<file path="src/rtl/nco_mixer_dec.sv">
// rtl/nco_mixer_dec.sv - square-wave NCO, 1-bit quadrature mixer and integrate-and-dump decimator
module nco_mixer_dec #(
    parameter int PHASE_W  = 20,
    parameter int DEC_LOG2 = 6,
    parameter int OUT_W    = DEC_LOG2 + 2
) (
    input  logic                    CLK,
    input  logic                    RST,
    input  logic                    RF_IN,
    input  logic [PHASE_W-1:0]      PHASE_INC,
    output logic signed [OUT_W-1:0] I_OUT,
    output logic signed [OUT_W-1:0] Q_OUT,
    output logic                    OUT_VALID
);

    localparam logic [DEC_LOG2-1:0] TERM = '1;

    typedef enum logic {PRIME, RUN} state_t;

    state_t                    state;
    logic                      cap_valid;
    logic                      mix_valid;

    logic [PHASE_W-1:0]        acc;
    logic [PHASE_W-1:0]        pinc_reg;
    logic [DEC_LOG2-1:0]       cap_cnt;
    logic                      rf_c;
    logic                      i_neg_c;
    logic                      q_neg_c;

    logic                      mix_i;
    logic                      mix_q;

    logic [DEC_LOG2-1:0]       frame_cnt;
    logic signed [OUT_W-1:0]   int_i;
    logic signed [OUT_W-1:0]   int_q;
    logic signed [OUT_W-1:0]   d_i;
    logic signed [OUT_W-1:0]   d_q;

    // Capture stage: latch the RF bit with the LO signs of the current phase, then advance the NCO.
    // The tuning word is reloaded only with the last sample of a frame so a frame never mixes two words.
    always_ff @(posedge CLK) begin
        if (RST) begin
            acc      <= '0;
            pinc_reg <= PHASE_INC;
            cap_cnt  <= '0;
            rf_c     <= 1'b0;
            i_neg_c  <= 1'b0;
            q_neg_c  <= 1'b0;
        end else begin
            rf_c     <= RF_IN;
            i_neg_c  <= acc[PHASE_W-1] ^ acc[PHASE_W-2];
            q_neg_c  <= acc[PHASE_W-1];
            acc      <= acc + pinc_reg;
            cap_cnt  <= cap_cnt + DEC_LOG2'(1);
            if (cap_cnt == TERM) begin
                pinc_reg <= PHASE_INC;
            end
        end
    end

    // Start-up sequencer: fills capture then mix stage before the integrators are allowed to run.
    always_ff @(posedge CLK) begin
        if (RST) begin
            state     <= PRIME;
            cap_valid <= 1'b0;
            mix_valid <= 1'b0;
        end else begin
            case (state)
                PRIME: begin
                    if (!cap_valid) begin
                        cap_valid <= 1'b1;
                    end else begin
                        mix_valid <= 1'b1;
                        state     <= RUN;
                    end
                end
                RUN: begin
                    cap_valid <= 1'b1;
                    mix_valid <= 1'b1;
                end
                default: begin
                    state     <= PRIME;
                    cap_valid <= 1'b0;
                    mix_valid <= 1'b0;
                end
            endcase
        end
    end

    // Mix stage: XOR of the RF bit with each LO sign; 1 means a +1 product.
    always_ff @(posedge CLK) begin
        if (RST) begin
            mix_i <= 1'b0;
            mix_q <= 1'b0;
        end else begin
            mix_i <= rf_c ^ i_neg_c;
            mix_q <= rf_c ^ q_neg_c;
        end
    end

    // Map each mixed bit to a signed +1/-1 step.
    always_comb begin
        d_i = mix_i ? OUT_W'(1) : {OUT_W{1'b1}};
        d_q = mix_q ? OUT_W'(1) : {OUT_W{1'b1}};
    end

    // Integrate-and-dump: the final sample goes straight into the output and the integrators restart at zero.
    always_ff @(posedge CLK) begin
        if (RST) begin
            int_i     <= '0;
            int_q     <= '0;
            frame_cnt <= '0;
            I_OUT     <= '0;
            Q_OUT     <= '0;
            OUT_VALID <= 1'b0;
        end else begin
            OUT_VALID <= 1'b0;
            if (mix_valid) begin
                frame_cnt <= frame_cnt + DEC_LOG2'(1);
                if (frame_cnt == TERM) begin
                    I_OUT     <= int_i + d_i;
                    Q_OUT     <= int_q + d_q;
                    OUT_VALID <= 1'b1;
                    int_i     <= '0;
                    int_q     <= '0;
                end else begin
                    int_i     <= int_i + d_i;
                    int_q     <= int_q + d_q;
                end
            end
        end
    end

endmodule

</file>
<file path="config.mk">
export PLATFORM = ihp-sg13g2
export DESIGN_NAME = nco_mixer_dec
export DESIGN_NICKNAME = d
export VERILOG_FILES = /design/src/rtl/nco_mixer_dec.sv
export SDC_FILE = /design/constraint.sdc
export NUM_CORES = 1
export LEC_CHECK = 0
export ABC_AREA = 1
export ABC_CLOCK_PERIOD_IN_PS = 2000
export BUFFER_PORTS_ARGS = -buffer_cell sg13g2_buf_1
export CAP_MARGIN = 20
export CORE_UTILIZATION = 51
export DETAILED_ROUTE_END_ITERATION = 16
export PLACE_DENSITY = 0.69
export SLEW_MARGIN = 40
export SYNTH_ARGS = -nofsm -noshare
export SYNTH_HDL_FRONTEND = slang
export SYNTH_SLANG_ARGS = --single-unit
</file>
<file path="constraint.sdc">
create_clock -name CLK -period 2 [get_ports CLK]
set_clock_uncertainty 0.1 [all_clocks]
set_input_delay 0.2 -clock CLK [delete_from_list [all_inputs] [get_ports CLK]]
set_output_delay 0.2 -clock CLK [all_outputs]
set_load 0.05 [all_outputs]
</file>
==> results of run 1 <==
timing repair:
item,CTS,global route
hold buffers,21,0
setup endpoints to repair,0,3
gates resized for setup,0,6
setup buffers,0,10
hold endpoints to repair,21,0
logic make-up after synthesis:
logic type | Yosys count
and+or+nand+nor | 223
muxes | 15
xor gates and xnor gates | 30
AOI/OAI and AO/OA | 96
DFF | 93
other | 1
buffers and inverters | 88
final cells by class:
| cell class | instances | area, um^2 |
|---|---|---|
| multi-input cells | 364 | 3400 |
| flip-flops and latches | 93 | 4560 |
| repair buffers | 92 | 862 |
| clock buffers | 17 | 392 |
| clock inverters | 3 | 16.3 |
| fillers | 827 | 5750 |
| inverters | 71 | 388 |
| tie cells | 93 | 675 |
Yosys cell counts, types with 2 or more instances:
cell type	instances	area (um^2)
dfrbpq_1	93	4560
inv_1	70	381
mux2_1	14	254
nand3_1	12	109
nor2b_1	18	163
nand2b_2	2	29.0
nand2b_1	5	45.4
o21ai_1	51	463
and2_1	4	36.3
nor3_1	9	81.6
a21oi_1	43	390
xor2_1	14	203
nand2_1	91	660
a22oi_1	2	21.7
nor2_1	57	414
xnor2_1	16	232
nand2_2	21	229
buf_1	16	116
power breakdown:
group,internal [mW],switching [mW]
Sequential,2.83,0.114
Clock,0.608,0.449
Combinational,0.428,0.551
how the worst min path moves through the flow:
stage / start / endpoint / slack [ns] / depth (start not counted)
final: RST / frame_cnt[5] / 0.06 / 4
after global routing: RST / frame_cnt[5] / 0.08 / 4
after global placement: cap_cnt[0] / cap_cnt[0] / 0.16 / 1
after floorplan: cap_cnt[0] / cap_cnt[0] / 0.15 / 1
after CTS: RST / frame_cnt[5] / 0.07 / 4
after detailed placement: cap_cnt[0] / cap_cnt[0] / 0.18 / 1
metal layers:
layer	track usage, %	up-vias	routed length, um
Metal1	-	2074	-
Metal2	17.2	1557	7240
Metal3	9.80	29	4920
Metal4	0.0170	0	88
Metal5	0	-	0
worst max-delay path: cells and delay by family, from the launching register on:
family          cells  cell delay (ns)
simple gates       22             1.37
flops               1             0.19
compound gates      1             0.13
stage by stage:
stage / cell area (um^2) / hold WS, ns / setup slack (ns) / TNS (ns)
after floorplan: 9160 / 0.146 / 0.261 / 0
after global placement: 9460 / 0.161 / 0.136 / 0
after detailed placement: 9460 / 0.175 / 0.0823 / 0
after CTS: 10200 / 0.0698 / 0.0627 / 0
after global routing: 10300 / 0.0764 / -0.0289 / -0.0646
final: 10300 / 0.0645 / 0.107 / 0
==> run_results.csv, run 1 <==
group,metric,value,unit
outcome,outcome,"finished, violations left",
outcome,violations,"fanout limit",
floorplanning,die_h,164,um
place,port-buffer-count,39,
critical_path,crit_fanout,3,
grt,grt_pass1_vias,3707,
finish,drive_gt1_share,7.09,%
critical_path,crit_arrival,2.01,ns
critical_path,critPathKind,"flop to flop",
drt,route.antenna.remaining_nets,0,
finish,n_antenna_cell,0,
critical_path,crit_path_end,"acc[19]",
drt,num_vias,3660,
critical_path,cp_common_cell,"nand2_2",
drt,wl_per_cell,16.7,um
finish,final_cell_mix,"tiehi (93), dfrbpq_1 (89), nand2_1 (89), inv_1 (73), buf_1 (69)",
finish,utilization,64.2,%
yosys,synth.area.mux_share,3.23,%
drt,vias_per_cell,4.99,
yosys,seq_area_frac_synth,53.7,%
clocking,h-tree-depth,4,
yosys,syn-cell-area,8490,um^2
clocking,cts_tree,"built",
timing,rsz0062_at_grt,"true",
min_path,hold_path.class,"input pin to flop",
run,max_cap_viol_count,0,
pwr,power_density,484,nW/um^2
critical_path,r2r_start,"pinc_reg[0]",
grt,grt_max_degree,17,
yosys,synth-compound-area-share,10.3,%
clocking,worstSkewPairLatency,0.34,ns
critical_path,r2r_slack,0.11,ns
finish,finalNetCount,755,
timing,hold_viol,0,
critical_path,slowest_delay,0.19,ns
yosys,ys.flop_type,"dfrbpq_1",
critical_path,worst_ep_required_time,2.12,ns
critical_path,crit_start,"pinc_reg[0]",
timing,worstMarginPinSlew,0.442,ns
floorplanning,io_pins,40,
grt,grt_pass1_wl,20700,um
critical_path,reg2reg_to,"acc[19]",
place,dpl.hpwl,9310,um
timing,drv_slew,0,
yosys,syn_avg_cell_area,15.5,um^2
clocking,numCtsBuffers,17,
yosys,synth_comb_area_leader,"simple AND/OR/NAND/NOR gates",
grt,gr-total-overflow,0,
drt,drc,0,
place,place_inst,682,
drt,routed_wl,12200,um
pwr,total_power,4.98,mW
critical_path,cp-start-kind,"flop",
critical_path,crit_chain,"nand2_2 -> o21ai_1 -> nand2_2 -> nand2_2 -> nand2_2 -> nand3_1 -> nand3_1 -> nand2_2 -> nand3_1 -> nand2_2 -> nand3_1 -> nand2_2 -> nand2_2 -> nand2_2 -> nand2_2 -> nand2_2 -> nand2_2 -> nand2_2 -> nand2_2 -> nand2_2 -> nand2_2 -> nand2b_2 -> nor2b_2",
timing,drv_fanout,1,
yosys,synth_xor_area_share,5.13,%
floorplanning,die_area,26900,um^2
clocking,cts.reportedPaths.clkPinSlew,0.04,ns
timing,timing.fmax,528,MHz
pwr,p_leak,409,nW
grt,grt_usage,6.55,%
floorplanning,num_rows,33,
critical_path,crit_path_end_kind,"flop",
drt,dr.pass1.iters,4,
drt,drtIter0Drc,129,
clocking,root_buffer,"buf_4",
place,place.gp.congestion,0.474,
grt,grt_antenna_before_repair,0,
pwr,ir_drop,0.00704,V
yosys,ys.warnings.count,1,
critical_path,reg2reg_depth,23,
timing,slew_headroom,82.4,%
floorplanning,die_width,164,um
yosys,synth.distinct_cells,26,
timing,fin_crit_sh,94.6,%
clocking,cts.path.max_buffers,2,
yosys,synth_seq_cells,93,
critical_path,cp_slowest_cell,"dfrbpq_2",
timing,finalSetupViolCount,0,
floorplanning,nWellTaps,0,
clocking,cts_num_sinks,93,
yosys,synthSimpleGateAreaFrac,21.4,%
floorplanning,start_util,52.9,%
floorplanning,core_area,16000,um^2
finish,fin_cells,733,
timing,period_needed,1.89,ns
finish,syn2layout_area_growth,21.4,%
finish,final_common_cell,"tiehi",
yosys,synth_cells,546,
No activity file was read; power rests on OpenSTA's default activity.
==> inputs of run 2 (changes only) <==
- CELL_PAD_IN_SITES_DETAIL_PLACEMENT: unset -> 1
- CELL_PAD_IN_SITES_GLOBAL_PLACEMENT: unset -> 2
- CORE_UTILIZATION: 51 -> 39
- PLACE_DENSITY: 0.69 -> 0.78
==> run 2 against run 1 <==
  * The run still ends with fanout limit unresolved
  * Register-to-register slack worse by 0.06 ns
  * Sequential share of layout area decreased by 2.3 points
  * Total power is 16% higher
  * Final cell count rose by 3.5%
  * Sequential power hardly changed
  * First-iteration DRC count decreased by 7.0%
  * Non-clock buffer count up 26
  * Fmax down 3.3%
  * Final area up 5.3%
  * Critical path depth did not move
  * Critical path type unchanged
  * Largest cell class unchanged
  * Largest power group unchanged
==> run_results.csv, run 2 (synthesis gave the netlist of run 1 again) <==
group,metric,value,unit
clocking,h-tree-depth,4,
timing,fin_crit_sh,97.9,%
floorplanning,die_h,183,um
critical_path,cp-start-kind,"flop",
critical_path,crit_arrival,2.04,ns
critical_path,r2r_start,"pinc_reg[0]",
place,dpl.hpwl,10500,um
critical_path,path_buf_inv,0,
run,max_cap_viol_count,0,
grt,grt_antenna_before_repair,0,
pwr,switching_power,1.28,mW
critical_path,critPathKind,"flop to flop",
place,place_inst,682,
critical_path,cp_slowest_cell,"dfrbpq_2",
finish,fin_area,10900,um^2
floorplanning,nWellTaps,0,
drt,routed_wl,14800,um
finish,nFillCells,1483,
critical_path,crit_start,"pinc_reg[0]",
drt,drc,0,
pwr,pwr-share-seq,51.0,%
finish,seq_area,4560,um^2
timing,rsz0062_at_grt,"true",
min_path,worstHoldStart,"RST",
timing,timing.fmax,511,MHz
place,dpl-instance-area,9460,um^2
floorplanning,num_rows,38,
pwr,p_leak,625,nW
drt,vias_per_cell,4.92,
floorplanning,start_util,40.2,%
finish,multi_input_area,3410,um^2
place,dp_slack,0.0124,ns
floorplanning,die_width,183,um
drt,wl_per_cell,19.5,um
critical_path,crit_fanout,3,
pwr,swShare,22.1,%
critical_path,worst_ep_required_time,2.08,ns
grt,grt_usage,6.34,%
pwr,p_clk_share,30.6,%
timing,drv_slew,0,
place,port-buffer-count,39,
clocking,cts_num_sinks,93,
drt,dr.pass1.iters,4,
floorplanning,die_area,33300,um^2
finish,final_cell_mix,"tiehi (93), buf_1 (93), dfrbpq_1 (91), nand2_1 (89), inv_1 (73)",
grt,gr-total-overflow,0,
finish,fin_cells,759,
timing,hold_viol,0,
finish,syn2layout_area_growth,27.8,%
clocking,cts.reportedPaths.clkPinSlew,0.03,ns
pwr,intPower,4.50,mW
clocking,cts_tree,"built",
place,place.gp.congestion,0.462,
critical_path,crit_path_end_kind,"flop",
pwr,power_density,533,nW/um^2
critical_path,cp_top_family,"simple AND/OR/NAND/NOR gates",
clocking,numCtsBuffers,17,
drt,num_vias,3735,
outcome,outcome,"finished, violations left",
clocking,root_buffer,"buf_8",
outcome,violations,"fanout limit",
floorplanning,io_pins,40,
critical_path,cp_common_cell,"nand2_2",
timing,period_needed,1.96,ns
critical_path,crit_chain,"nand2_2 -> o21ai_1 -> nand2_2 -> nand2_2 -> nand2_2 -> nand3_1 -> nand3_1 -> nand2_2 -> nand3_1 -> nand2_2 -> nand3_1 -> nand2_2 -> nand2_2 -> nand2_2 -> nand2_2 -> nand2_2 -> nand2_2 -> nand2_2 -> nand2_2 -> nand2_2 -> nand2_2 -> nand2b_2 -> nor2b_2",
timing,worstMarginPinSlew,0.295,ns
timing,finalSetupViolCount,0,
pwr,power_frac_comb,18.3,%
drt,drtIter0Drc,120,
finish,n_antenna_cell,0,
pwr,ir_drop,0.00974,V
drt,route.antenna.remaining_nets,0,
timing,setup_ws,0.0425,ns
grt,grt_max_degree,17,
finish,drive_gt1_share,6.98,%
critical_path,slowest_delay,0.19,ns
pwr,total_power,5.78,mW
timing,slew_headroom,88.2,%
timing,drv_fanout,1,
min_path,hold_path.class,"input pin to flop",
grt,grt_pass1_wl,24400,um
clocking,cts.path.max_buffers,2,
finish,finalNetCount,781,
clocking,worstSkewPairLatency,0.30,ns
grt,grt_pass1_vias,4058,
floorplanning,core_area,21100,um^2
[run 2: cell count changes in the layout (fill, tap and decap cells not counted), moves of 2 or more]
cell,delta
buf_16,+16
buf_2,+2
buf_8,-15
buf_1,+24
dfrbpq_1,+2
dfrbpq_2,-2
[run 2: final cells by class]
type,count,share of cell area (%)
Inverter,71,3.58
Clock buffer,17,6.91
Clock inverter,3,0.151
Timing Repair Buffer,118,9.72
Tie cell,93,6.22
Sequential cell,93,42.0
Multi-Input combinational cell,364,31.4
[run 2: worst min-delay path: cells and delay by family]
family	cells	cell delay, ns
buffers and inverters	2	0.23
AO/OA/AOI/OAI	1	0.06
[run 2: layer usage]
metal	GRT usage (%)	wire, um	part of all wire (%)	vias to the layer above
Metal5	0	0	0	-
Metal4	0	93	0.63	0
Metal3	8.86	5640	38	21
Metal2	17.5	9060	61	1583
Metal1	-	-	-	2131
[run 2: power by group through the flow]
stage	logic (mW)	clock network [mW]	registers (mW)
global placement	0.908	0	2.96
floorplan	0.782	0	2.93
global route	1.20	1.88	2.97
CTS	1.01	1.82	2.95
detailed placement	0.933	0	2.97
finish	1.06	1.77	2.95
[run 2: what timing repair did]
item	4_1_cts	5_1_grt
hold buffers	20	1
gates cloned	0	0
pin swaps	2	4
gates resized for setup	0	8
setup endpoints to repair	2	7
hold endpoints to repair	20	1
setup buffers	26	15
[run 2: path summary, 6_finish.rpt]
path	slack, ns	endpoint	depth (start not counted)
max	0.04	acc[19]	23
min	0.14	mix_valid	3
max reg2reg	0.04	acc[19]	23
min reg2reg	0.17	cap_cnt[0]	1
[run 2: through the flow]
step | setup TNS (ns) | util (%) | hold slack (ns)
2_1_floorplan | 0 | - | 0.146
3_3_place_gp | 0 | 44.8 | 0.159
3_5_place_dp | 0 | 44.8 | 0.169
4_1_cts | 0 | 50.9 | 0.00353
5_1_grt | -0.304 | 51.4 | 0.143
6_report | 0 | 51.4 | 0.137
